### src/rtl/seven_seg_capture.sv
// seven_seg_capture: reads a multiplexed 4-digit 7-segment bus (select + segments),
// waits for each digit pattern to settle, decodes it back to a 4-bit digit and
// publishes a full 4-digit frame once every digit has been seen.
// Optional feature: define SEG_CAPTURE_HEX_EN to also decode the A..F glyphs.
module seven_seg_capture #(
   parameter logic [3:0]  SETTLE     = 4'd8,
   parameter logic [19:0] TIMEOUT    = 20'd500000,
   parameter logic        ACTIVE_LOW = 1'b1
) (
   input  logic       clk,
   input  logic       reset,
   input  logic [3:0] select,
   input  logic [7:0] segments,
   output logic [3:0] a,
   output logic [3:0] b,
   output logic [3:0] c,
   output logic [3:0] d,
   output logic [3:0] dp,
   output logic [3:0] seg_err,
   output logic       frame_valid,
   output logic       stale
);

   // Synchronizer flops reset to the bus idle level so nothing looks lit after reset.
   localparam logic [11:0] IDLE_LVL = {12{ACTIVE_LOW}};

   logic [11:0]      sync1_q, sync1_d, sync2_q, sync2_d;
   logic [11:0]      bus;          // synced, active-high {select, dp, gfedcba}
   logic [11:0]      prev_q, prev_d;
   logic [3:0]       cnt_q, cnt_d;
   logic             match, one_hot, capture;
   logic [3:0]       dec_digit;
   logic             dec_err;
   logic [3:0][3:0]  hold_dig_q, hold_dig_d;
   logic [3:0]       hold_dp_q, hold_dp_d;
   logic [3:0]       hold_err_q, hold_err_d;
   logic [3:0]       mask_q, mask_d;
   logic             publish;
   logic [3:0][3:0]  out_dig_q, out_dig_d;
   logic [3:0]       out_dp_q, out_dp_d;
   logic [3:0]       out_err_q, out_err_d;
   logic             frame_valid_q, frame_valid_d;
   logic [19:0]      idle_q, idle_d;
   logic             stale_q, stale_d;

   // Input path: two-flop synchronizer, then normalise polarity to active-high.
   always_comb begin
      sync1_d = {select, segments};
      sync2_d = sync1_q;
      bus     = ACTIVE_LOW ? ~sync2_q : sync2_q;
   end

   // Stability tracking: count consecutive identical samples, capture exactly once per
   // stable period when SETTLE identical samples have been seen on a one-hot select.
   always_comb begin
      prev_d  = bus;
      match   = (bus == prev_q);
      one_hot = (bus[11:8] != 4'd0) && ((bus[11:8] & (bus[11:8] - 4'd1)) == 4'd0);
      if (!match)
         cnt_d = 4'd0;
      else if (cnt_q == SETTLE)
         cnt_d = SETTLE;
      else
         cnt_d = cnt_q + 4'd1;
      capture = match && (cnt_q == SETTLE - 4'd2) && one_hot;
   end

   // Glyph decode of the settled pattern; anything unrecognised reads as 0 with error.
   always_comb begin
      dec_digit = 4'd0;
      dec_err   = 1'b0;
      case (bus[6:0])
         7'h3F: dec_digit = 4'd0;
         7'h06: dec_digit = 4'd1;
         7'h5B: dec_digit = 4'd2;
         7'h4F: dec_digit = 4'd3;
         7'h66: dec_digit = 4'd4;
         7'h6D: dec_digit = 4'd5;
         7'h7D: dec_digit = 4'd6;
         7'h07: dec_digit = 4'd7;
         7'h7F: dec_digit = 4'd8;
         7'h6F: dec_digit = 4'd9;
`ifdef SEG_CAPTURE_HEX_EN
         7'h77: dec_digit = 4'hA;
         7'h7C: dec_digit = 4'hB;
         7'h39: dec_digit = 4'hC;
         7'h5E: dec_digit = 4'hD;
         7'h79: dec_digit = 4'hE;
         7'h71: dec_digit = 4'hF;
`endif
         default: dec_err = 1'b1;
      endcase
   end

   // Frame assembly: captures land in holding regs; a full mask publishes on the next
   // edge and restarts the mask, keeping any capture that lands in the publish cycle.
   always_comb begin
      hold_dig_d = hold_dig_q;
      hold_dp_d  = hold_dp_q;
      hold_err_d = hold_err_q;
      publish    = (mask_q == 4'hF);
      mask_d     = publish ? 4'h0 : mask_q;
      for (int i = 0; i < 4; i++) begin
         if (capture && bus[8+i]) begin
            hold_dig_d[i] = dec_digit;
            hold_dp_d[i]  = bus[7];
            hold_err_d[i] = dec_err;
            mask_d[i]     = 1'b1;
         end
      end
      out_dig_d     = publish ? hold_dig_q : out_dig_q;
      out_dp_d      = publish ? hold_dp_q  : out_dp_q;
      out_err_d     = publish ? hold_err_q : out_err_q;
      frame_valid_d = publish;
   end

   // Staleness: idle counter restarts on capture; stale sets on saturation and only a
   // publish clears it (publish wins a same-cycle timeout).
   always_comb begin
      if (capture)
         idle_d = 20'd0;
      else if (idle_q == TIMEOUT)
         idle_d = TIMEOUT;
      else
         idle_d = idle_q + 20'd1;
      if (publish)
         stale_d = 1'b0;
      else if (idle_d == TIMEOUT)
         stale_d = 1'b1;
      else
         stale_d = stale_q;
   end

   // State registers; reset discards any partial frame.
   always_ff @(posedge clk or posedge reset) begin
      if (reset) begin
         sync1_q       <= IDLE_LVL;
         sync2_q       <= IDLE_LVL;
         prev_q        <= '0;
         cnt_q         <= '0;
         hold_dig_q    <= '0;
         hold_dp_q     <= '0;
         hold_err_q    <= '0;
         mask_q        <= '0;
         out_dig_q     <= '0;
         out_dp_q      <= '0;
         out_err_q     <= '0;
         frame_valid_q <= 1'b0;
         idle_q        <= '0;
         stale_q       <= 1'b1;
      end else begin
         sync1_q       <= sync1_d;
         sync2_q       <= sync2_d;
         prev_q        <= prev_d;
         cnt_q         <= cnt_d;
         hold_dig_q    <= hold_dig_d;
         hold_dp_q     <= hold_dp_d;
         hold_err_q    <= hold_err_d;
         mask_q        <= mask_d;
         out_dig_q     <= out_dig_d;
         out_dp_q      <= out_dp_d;
         out_err_q     <= out_err_d;
         frame_valid_q <= frame_valid_d;
         idle_q        <= idle_d;
         stale_q       <= stale_d;
      end
   end

   assign a           = out_dig_q[0];
   assign b           = out_dig_q[1];
   assign c           = out_dig_q[2];
   assign d           = out_dig_q[3];
   assign dp          = out_dp_q;
   assign seg_err     = out_err_q;
   assign frame_valid = frame_valid_q;
   assign stale       = stale_q;

endmodule
### config.mk
export PLATFORM = ihp-sg13g2
export DESIGN_NAME = seven_seg_capture
export DESIGN_NICKNAME = d
export VERILOG_FILES = /design/src/rtl/seven_seg_capture.sv
export SDC_FILE = /design/constraint.sdc
export NUM_CORES = 1
export LEC_CHECK = 0
export ABC_AREA = 1
export BUFFER_PORTS_ARGS = -buffer_cell sg13g2_buf_2
export CAP_MARGIN = 20
export CELL_PAD_IN_SITES_DETAIL_PLACEMENT = 0
export CELL_PAD_IN_SITES_GLOBAL_PLACEMENT = 1
export CORE_MARGIN = 24
export CORE_UTILIZATION = 30
export CTS_CLUSTER_DIAMETER = 120
export DETAILED_ROUTE_END_ITERATION = 16
export PLACE_DENSITY_LB_ADDON = 0.3
export SLEW_MARGIN = 25
export SYNTH_ARGS = -nofsm -noshare
export SYNTH_HDL_FRONTEND = slang
export SYNTH_SLANG_ARGS = --single-unit
export TNS_END_PERCENT = 10
### constraint.sdc
create_clock -name clk -period 6.6 [get_ports clk]
set_clock_uncertainty 0.05 [all_clocks]
set_input_delay 1.32 -clock clk [delete_from_list [all_inputs] [get_ports clk]]
set_output_delay 1.32 -clock clk [all_outputs]
set_load 0.01 [all_outputs]
==> impl_metrics.env, run 1 <==
export IMPL_postSynthAreaPerCell_um2=18.3
export IMPL_grt_max_degree=17
export IMPL_outcome="complete, but fails checks"
export IMPL_io_pins=40
export IMPL_syn_inst=470
export IMPL_period_minus_slack_ns=2.38
export IMPL_grt_pass1_wl_mm=23.2
export IMPL_p_int_w=0.00167
export IMPL_drv_fanout=1
export IMPL_ys_top_cells_by_count="dfrbpq_1, inv_1, nand2_1"
export IMPL_antenna_found_initial=0
export IMPL_setup_viol=0
export IMPL_relSlewSlack=0.788
export IMPL_holdBufCountCts=0
export IMPL_cts_tree="built"
export IMPL_tapCellCount=0
export IMPL_maxCapViolCount=0
export IMPL_drt_total_wl_mm=14.3
export IMPL_syn_nets=484
export IMPL_slew_violations=0
export IMPL_tightest_slew_ns=0.531
export IMPL_fmax_ghz=0.420
export IMPL_ys_flop_type="dfrbpq_1"
export IMPL_worstSetupPathType="in2async"
export IMPL_placementRows=44
export IMPL_ys_ff_latch=114
export IMPL_design_die_area_um2=47200
export IMPL_startpoint_type="input port"
export IMPL_postCtsSetupBuffers=0
export IMPL_grt_ovfl_total=0
export IMPL_dp_hpwl_mm=10.4
export IMPL_start_util=0.306
export IMPL_p_comb_frac=0.013
export IMPL_violations="max-fanout violations"
export IMPL_globalplace_congestion=0.479
export IMPL_vias=3380
export IMPL_clockRootBuffer="buf_8"
export IMPL_clkLatencyLatePin_ns=0.36
export IMPL_ant_nets=0
export IMPL_rsz0062_at_grt="false"
export IMPL_clockBufferDepth=3
export IMPL_crit_fanout=8
export IMPL_grt_pass1_vias=3642
export IMPL_synth_warnings=1
export IMPL_layout_drive_gt1_share=0.169
export IMPL_leakage_nw=1160
export IMPL_r2r_slack_ns=4.45
export IMPL_synthDistinctLibCells=24
export IMPL_finalHoldViolCount=0
export IMPL_die_x_um=217
export IMPL_p_sw_w=0.000300
export IMPL_synthTopCellsByArea="dfrbpq_1, nand2_1, inv_1"
export IMPL_whs_ns=0.140
export IMPL_post_route_drc_count=0
export IMPL_port_buffers=39
export IMPL_worstPathArrival_ns=2.52
export IMPL_die_h_um=217
export IMPL_hold_path_class="reg2reg"
export IMPL_worst_setup_path_end_kind="asynchronous set/reset pin"
export IMPL_fin_crit_sh=0.361
export IMPL_fp_coreArea_um2=28100
export IMPL_wl_metal2_mm=8.00
export IMPL_pwr_share_seq=0.478
export IMPL_cts_sinks=114
export IMPL_nFillCells=1752
export IMPL_nets=592
export IMPL_firstDrtPassIters=4
export IMPL_track_usage=0.0421
export IMPL_syn_area_um2=8610
export IMPL_swShare=0.152
export IMPL_numCtsBuffers=49
export IMPL_clock_power_share=0.508
export IMPL_synth_seq_area_share=0.649
export IMPL_diodes=0
export IMPL_worstPathRequired_ns=6.73
export IMPL_power_density_nw_per_um2=185
export IMPL_via_per_inst=5.73
export IMPL_top_layer="Metal4"
export IMPL_metal3_length_mm=6.27
export IMPL_cts_resized_gates=0
export IMPL_synth_top_area_share=0.649
export IMPL_yosys_area_top_type="dfrbpq_1"
export IMPL_drtIter0Drc=93
export IMPL_synth_most_common_cell="dfrbpq_1"
export IMPL_wire_per_inst_um=24.3
export IMPL_setup_tns_ns=0
export IMPL_power_w=0.00197
export IMPL_dr_wl_metal4_um=74
export IMPL_syn2layout_area_growth_pct=24.0
export IMPL_clkTransAtPathRegs_ns=0.02
export IMPL_h_tree_depth=5
export IMPL_ir_drop_mv=3.25
## final cells by class
class                      count  area [µm²]  share of cell area
sequential                   114        5580               0.523
timing repair buffer          62         521              0.0488
clock buffer                  49        1500               0.141
multi-input combinational    273        2560               0.240
clock inverter                14        76.2             0.00714
inverter                      78         425              0.0398
## critical path: stages
cell and delay (ns):
buf_2 0.06, inv_1 0.07, buf_1 0.20, buf_1 0.18
buf_1 0.21, buf_1 0.23, buf_1 0.25
## per-stage QoR
stage,std cells,setup slack [ns],utilization,area (µm²)
2_1_floorplan,470,3.07,-,8610
3_3_place_gp,527,3.87,0.323,9090
3_5_place_dp,527,3.81,0.323,9090
4_1_cts,590,4.19,0.380,10700
5_1_grt,590,4.11,0.380,10700
6_report,590,4.22,0.380,10700
## layer usage
metal / GRT usage / up-vias
Metal3: 0.0670 / 18
Metal2: 0.105 / 1531
Metal1: - / 1831
Metal4: 0 / 0
Metal5: 0 / -
## flip-flops by register name, summed over array words and instances, names as in the netlist
register	flops
idle_q	20
seg_err	4
hold_err_q	4
sync1_q	12
a	4
stale	1
d	4
prev_q	12
b	4
sync2_q	12
dp	4
hold_dig_q	16
frame_valid	1
c	4
cnt_q	4
hold_dp_q	4
mask_q	4
## cell families after synthesis
group	count (synthesis)	share of synthesized area
buffers and inverters	83	0.0536
muxes	12	0.0253
AOI/OAI and AO/OA	49	0.0535
and+or+nand+nor	197	0.193
xor gates and xnor gates	15	0.0253
DFF	114	0.649
## final timing paths
path	start	to	cells after the start
setup / recovery	reset	hold_dig_q[4]$_DFFE_PP0P_	7
hold / removal	sync1_q[7]$_DFF_PP1_	sync2_q[7]$_DFF_PP1_	0
setup reg to reg	idle_q[0]$_DFF_PP0_	stale$_DFFE_PP1P_	16
hold reg to reg	sync1_q[7]$_DFF_PP1_	sync2_q[7]$_DFF_PP1_	0
max in group clk	idle_q[0]$_DFF_PP0_	stale$_DFFE_PP1P_	16
min in group asynchronous	reset	sync1_q[0]$_DFF_PP1_	2
## cells in the final DEF (no fill, tap or decap), types with 17 or more instances in the layout
cell type	netlist	routed
inv_1	78	92
buf_2	0	39
buf_8	0	33
buf_1	5	23
o21ai_1	28	28
dfrbpq_1	114	114
nor3_1	17	17
nor2_1	41	41
nand2_1	76	76
## power groups by stage
stage	combinational (W)	clock (W)	sequential, W
floorplan	0.0000172	0	0.000951
global placement	0.0000266	0	0.000948
detailed placement	0.0000269	0	0.000948
CTS	0.0000272	0.00101	0.000942
global route	0.0000301	0.00105	0.000942
finish	0.0000264	0.00100	0.000942
Power figures use the tool's default switching activity.
==> run 2: changes to the inputs <==
- clock period: 6.6 -> 2.25 ns (I/O delays scaled with it)
==> impl_metrics.env, run 2 (synthesized netlist as in run 1, its figures left out) <==
export IMPL_power_density_nw_per_um2=527
export IMPL_maxCapViolCount=0
export IMPL_outcome="complete, but fails checks"
export IMPL_nFillCells=1787
export IMPL_leakage_nw=1140
export IMPL_reg2reg_to="stale$_DFFE_PP1P_"
export IMPL_numCtsBuffers=49
export IMPL_startpoint_type="flop"
export IMPL_crit_top_cell="nand2_2"
export IMPL_p_int_w=0.00490
export IMPL_setup_viol=0
export IMPL_grt_pass1_vias=3611
export IMPL_pwr_share_seq=0.479
export IMPL_ir_drop_mv=9.82
export IMPL_grt_max_degree=17
export IMPL_drv_fanout=1
export IMPL_top_regs="idle_q x20, hold_dig_q x16"
export IMPL_placementRows=44
export IMPL_slew_violations=0
export IMPL_worstSetupPathType="reg2reg"
export IMPL_min_path_cells=0
export IMPL_largest_reg_flops=20
export IMPL_final_cells=623
export IMPL_start_util=0.306
export IMPL_place_inst=535
export IMPL_power_w=0.00576
export IMPL_cp_cell_sequence="inv_1 > nor3_2 > nand4_1 > nor3_2 > nand3_1 > nor3_2 > nand3_1 > nor3_2 > nand2_2 > xnor2_1 > nand2_2 > nand2_2 > nand2_2 > nand2_2"
export IMPL_crit_buf_inv=1
export IMPL_p_comb_frac=0.014
export IMPL_dp_hpwl_mm=10.6
export IMPL_die_x_um=217
export IMPL_swShare=0.150
export IMPL_finalHoldViolCount=0
export IMPL_grt_pass1_wl_mm=22.8
export IMPL_drt_total_wl_mm=14.6
export IMPL_slowest_stage="nand4_1"
export IMPL_port_buffers=39
export IMPL_crit_family="simple AND/OR/NAND/NOR gates"
export IMPL_h_tree_depth=5
export IMPL_worstRegToRegCells=14
export IMPL_fmax_ghz=0.463
export IMPL_multi_input_area_um2=2570
export IMPL_worstPathRequired_ns=2.44
export IMPL_drtIter0Drc=121
export IMPL_vias=3464
export IMPL_violations="max-fanout violations"
export IMPL_track_usage=0.0412
export IMPL_p_sw_w=0.000867
export IMPL_tapCellCount=0
export IMPL_cts_sinks=114
export IMPL_cts_tree="built"
export IMPL_period_minus_slack_ns=2.16
export IMPL_grt_ovfl_total=0
export IMPL_layout_common_cells="dfrbpq_1, inv_1, nand2_1"
export IMPL_post_route_drc_count=0
export IMPL_antenna_found_initial=0
export IMPL_relSlewSlack=0.837
export IMPL_ant_nets=0
export IMPL_tightest_slew_ns=0.410
export IMPL_r2r_slack_ns=0.09
export IMPL_io_pins=40
export IMPL_clockRootBuffer="buf_8"
export IMPL_crit_fanout=5
export IMPL_largest_register="idle_q"
export IMPL_worstPathArrival_ns=2.34
export IMPL_fp_coreArea_um2=28100
export IMPL_worst_setup_path_end_kind="flop"
export IMPL_holdBufCountCts=0
export IMPL_via_per_inst=5.56
export IMPL_seq_area_um2=5590
export IMPL_worst_path_stages=14
export IMPL_clock_power_share=0.507
export IMPL_diodes=0
export IMPL_hold_path_startpoint="sync1_q[2]$_DFF_PP1_"
export IMPL_clkTransAtPathRegs_ns=0.02
export IMPL_design_die_area_um2=47200
export IMPL_clkLatencyLatePin_ns=0.36
export IMPL_slowest_delay_ns=0.25
export IMPL_layout_drive_gt1_share=0.169
export IMPL_die_h_um=217
export IMPL_layout_commonest_cell="dfrbpq_1"
export IMPL_hold_path_class="reg2reg"
export IMPL_r2r_start="idle_q[2]$_DFF_PP0_"
export IMPL_min_to="sync2_q[2]$_DFF_PP1_"
export IMPL_syn2layout_area_growth_pct=27.0
export IMPL_clockBufferDepth=3
export IMPL_nets=625
export IMPL_firstDrtPassIters=4
export IMPL_globalplace_congestion=0.482
export IMPL_fin_crit_sh=0.959
export IMPL_wire_per_inst_um=23.4
## run 2: metal layers
layer	GRT usage	routed length (µm)	vias to the layer above
Metal1	-	-	1898
Metal4	0	215	0
Metal5	0	0	-
Metal2	0.101	8010	1527
Metal3	0.0673	6390	39
## run 2: through the flow
stage / setup TNS (ns) / util / hold WS [ns] / instance area [µm²] / worst slack (ns)
2_1_floorplan: 0 / - / 0.134 / 8610 / 0.483
3_3_place_gp: 0 / 0.326 / 0.134 / 9150 / 0.168
3_5_place_dp: 0 / 0.326 / 0.134 / 9150 / 0.205
4_1_cts: 0 / 0.382 / 0.128 / 10700 / 0.146
5_1_grt: -0.0408 / 0.389 / 0.119 / 10900 / -0.0408
6_report: 0 / 0.389 / 0.140 / 10900 / 0.0917
## run 2: power groups by stage
stage	clock network (W)	registers, W	logic (W)
4_1_cts	0.00297	0.00276	0.0000818
2_1_floorplan	0	0.00278	0.0000505
6_report	0.00292	0.00276	0.0000798
5_1_grt	0.00307	0.00276	0.0000910
3_5_place_dp	0	0.00278	0.0000814
3_3_place_gp	0	0.00278	0.0000813
## run 2: timing repair
| item | 4_1_cts | 5_1_grt |
|---|---|---|
| setup buffers | 0 | 25 |
| gates resized for setup | 0 | 3 |
| endpoints found under the setup margin | 0 | 1 |
## run 2: how the worst max path moves through the flow
stage / start / endpoint / slack [ns]
after floorplan: idle_q[0]$_DFF_PP0_ / stale$_DFFE_PP1P_ / 0.48
after global placement: idle_q[0]$_DFF_PP0_ / stale$_DFFE_PP1P_ / 0.17
after detailed placement: idle_q[0]$_DFF_PP0_ / stale$_DFFE_PP1P_ / 0.21
after CTS: idle_q[0]$_DFF_PP0_ / stale$_DFFE_PP1P_ / 0.15
after global routing: idle_q[2]$_DFF_PP0_ / stale$_DFFE_PP1P_ / -0.04
final: idle_q[2]$_DFF_PP0_ / stale$_DFFE_PP1P_ / 0.09
## run 2: final cells by class
cell class                      count  area share
Multi-Input combinational cell    273       0.235
Timing Repair Buffer               95      0.0697
Inverter                           78      0.0390
Clock inverter                     14     0.00697
Clock buffer                       49       0.138
Sequential cell                   114       0.511
==> run 3: changes to the inputs <==
- clock period: 2.25 -> 2.12 ns (I/O delays scaled with it)
==> impl_metrics.env, run 3 (synthesized netlist as in run 1, its figures left out) <==
export IMPL_period_minus_slack_ns=2.04
export IMPL_violations="max-fanout violations"
export IMPL_layout_commonest_cell="dfrbpq_1"
export IMPL_worst_setup_path_end_kind="flop"
export IMPL_cts_tree="built"
export IMPL_layout_drive_gt1_share=0.179
export IMPL_slowest_delay_ns=0.21
export IMPL_setup_viol=0
export IMPL_firstDrtPassIters=4
export IMPL_min_to="sync1_q[5]$_DFF_PP1_"
export IMPL_design_die_area_um2=47200
export IMPL_startpoint_type="flop"
export IMPL_relSlewSlack=0.812
export IMPL_grt_pass1_wl_mm=23.0
export IMPL_maxCapViolCount=0
export IMPL_globalplace_congestion=0.479
export IMPL_hold_path_startpoint="segments[5]"
export IMPL_h_tree_depth=5
export IMPL_cp_cell_sequence="nand2_2 > nor3_2 > nand4_1 > nor3_2 > buf_1 > nand4_1 > nor3_2 > nand4_1 > nand2b_1 > nand2_1 > nor3_2 > nand2_2 > nand2_2 > nand2_2"
export IMPL_worst_path_stages=14
export IMPL_placementRows=44
export IMPL_crit_family="simple AND/OR/NAND/NOR gates"
export IMPL_hold_path_class="in2reg"
export IMPL_min_path_cells=2
export IMPL_post_route_drc_count=0
export IMPL_layout_common_cells="dfrbpq_1, inv_1, nand2_1"
export IMPL_ant_nets=0
export IMPL_crit_start="idle_q[0]$_DFF_PP0_"
export IMPL_grt_max_degree=17
export IMPL_worstPathRequired_ns=2.31
export IMPL_port_buffers=39
export IMPL_largest_register="idle_q"
export IMPL_leakage_nw=1140
export IMPL_die_h_um=217
export IMPL_crit_buf_inv=1
export IMPL_largest_reg_flops=20
export IMPL_pwr_share_seq=0.479
export IMPL_cts_sinks=114
export IMPL_fmax_ghz=0.491
export IMPL_dp_hpwl_mm=10.5
export IMPL_outcome="complete, but fails checks"
export IMPL_r2r_slack_ns=0.08
export IMPL_tightest_slew_ns=0.470
export IMPL_clock_power_share=0.507
export IMPL_die_x_um=217
export IMPL_ir_drop_mv=4.04
export IMPL_final_area_um2=10900
export IMPL_start_util=0.306
export IMPL_p_sw_w=0.000922
export IMPL_finalHoldViolCount=0
export IMPL_grt_pass1_vias=3697
export IMPL_diodes=0
export IMPL_clkLatencyLatePin_ns=0.36
export IMPL_fp_coreArea_um2=28100
export IMPL_via_per_inst=5.60
export IMPL_top_regs="idle_q x20, hold_dig_q x16"
export IMPL_whs_ns=0.119
export IMPL_setup_tns_ns=0
export IMPL_placedInstanceArea_um2=9170
export IMPL_worstSetupPathType="reg2reg"
export IMPL_syn2layout_area_growth_pct=26.2
export IMPL_worstPathArrival_ns=2.23
export IMPL_clkTransAtPathRegs_ns=0.02
export IMPL_wire_per_inst_um=23.7
export IMPL_drv_fanout=1
export IMPL_reg2reg_to="stale$_DFFE_PP1P_"
export IMPL_nets=615
export IMPL_slew_violations=0
export IMPL_numCtsBuffers=49
export IMPL_p_comb_frac=0.014
export IMPL_tapCellCount=0
export IMPL_swShare=0.151
export IMPL_io_pins=40
export IMPL_vias=3430
export IMPL_slowest_stage="nand4_1"
export IMPL_grt_ovfl_total=0
export IMPL_holdBufCountCts=0
export IMPL_r2r_start="idle_q[0]$_DFF_PP0_"
export IMPL_fin_crit_sh=0.961
export IMPL_track_usage=0.0419
export IMPL_clockRootBuffer="buf_8"
export IMPL_drt_total_wl_mm=14.5
export IMPL_power_density_nw_per_um2=563
export IMPL_clockBufferDepth=3
export IMPL_crit_fanout=4
export IMPL_p_int_w=0.00520
export IMPL_antenna_found_initial=0
export IMPL_worstRegToRegCells=14
export IMPL_nFillCells=1771
export IMPL_drtIter0Drc=96
==> run 3: power groups by stage <==
| stage | Clock [W] | Combinational (W) | Sequential [W] |
|---|---|---|---|
| 2_1_floorplan | 0 | 0.0000536 | 0.00295 |
| 3_3_place_gp | 0 | 0.0000867 | 0.00295 |
| 3_5_place_dp | 0 | 0.0000873 | 0.00295 |
| 4_1_cts | 0.00315 | 0.0000878 | 0.00293 |
| 5_1_grt | 0.00326 | 0.0000987 | 0.00293 |
| 6_report | 0.00310 | 0.0000857 | 0.00293 |
==> run 3: area by class of cell <==
class	count	area [µm²]	share of cell area
clock inverter	14	76.2	0.00702
sequential	114	5590	0.515
timing repair buffer	85	691	0.0636
multi-input combinational	273	2570	0.237
inverter	78	428	0.0394
clock buffer	49	1500	0.138
==> run 3: what timing repair did <==
item / in CTS / in global routing
setup buffers: 0 / 12
endpoints found under the setup margin: 0 / 3
gates resized for setup: 0 / 8
==> run 3: worst max-delay path by stage <==
stage,end
floorplan,stale$_DFFE_PP1P_
global placement,stale$_DFFE_PP1P_
detailed placement,stale$_DFFE_PP1P_
CTS,stale$_DFFE_PP1P_
global route,stale$_DFFE_PP1P_
finish,stale$_DFFE_PP1P_
==> run 3: per-stage QoR <==
stage | setup WS (ns) | std cells | total power, W | util
2_1_floorplan | 0.353 | 470 | 0.00300 | -
3_3_place_gp | 0.116 | 538 | 0.00304 | 0.326
3_5_place_dp | 0.0663 | 538 | 0.00304 | 0.326
4_1_cts | 0.0524 | 601 | 0.00617 | 0.383
5_1_grt | -0.0496 | 613 | 0.00629 | 0.387
6_report | 0.0837 | 613 | 0.00612 | 0.387
==> run 3: per-layer routing <==
| metal | wire length (µm) | GRT usage | share of wire |
|---|---|---|---|
| Metal2 | 7980 | 0.102 | 0.55 |
| Metal3 | 6430 | 0.0691 | 0.44 |
| Metal4 | 93 | 0 | 0.0064 |
| Metal5 | 0 | 0 | 0 |
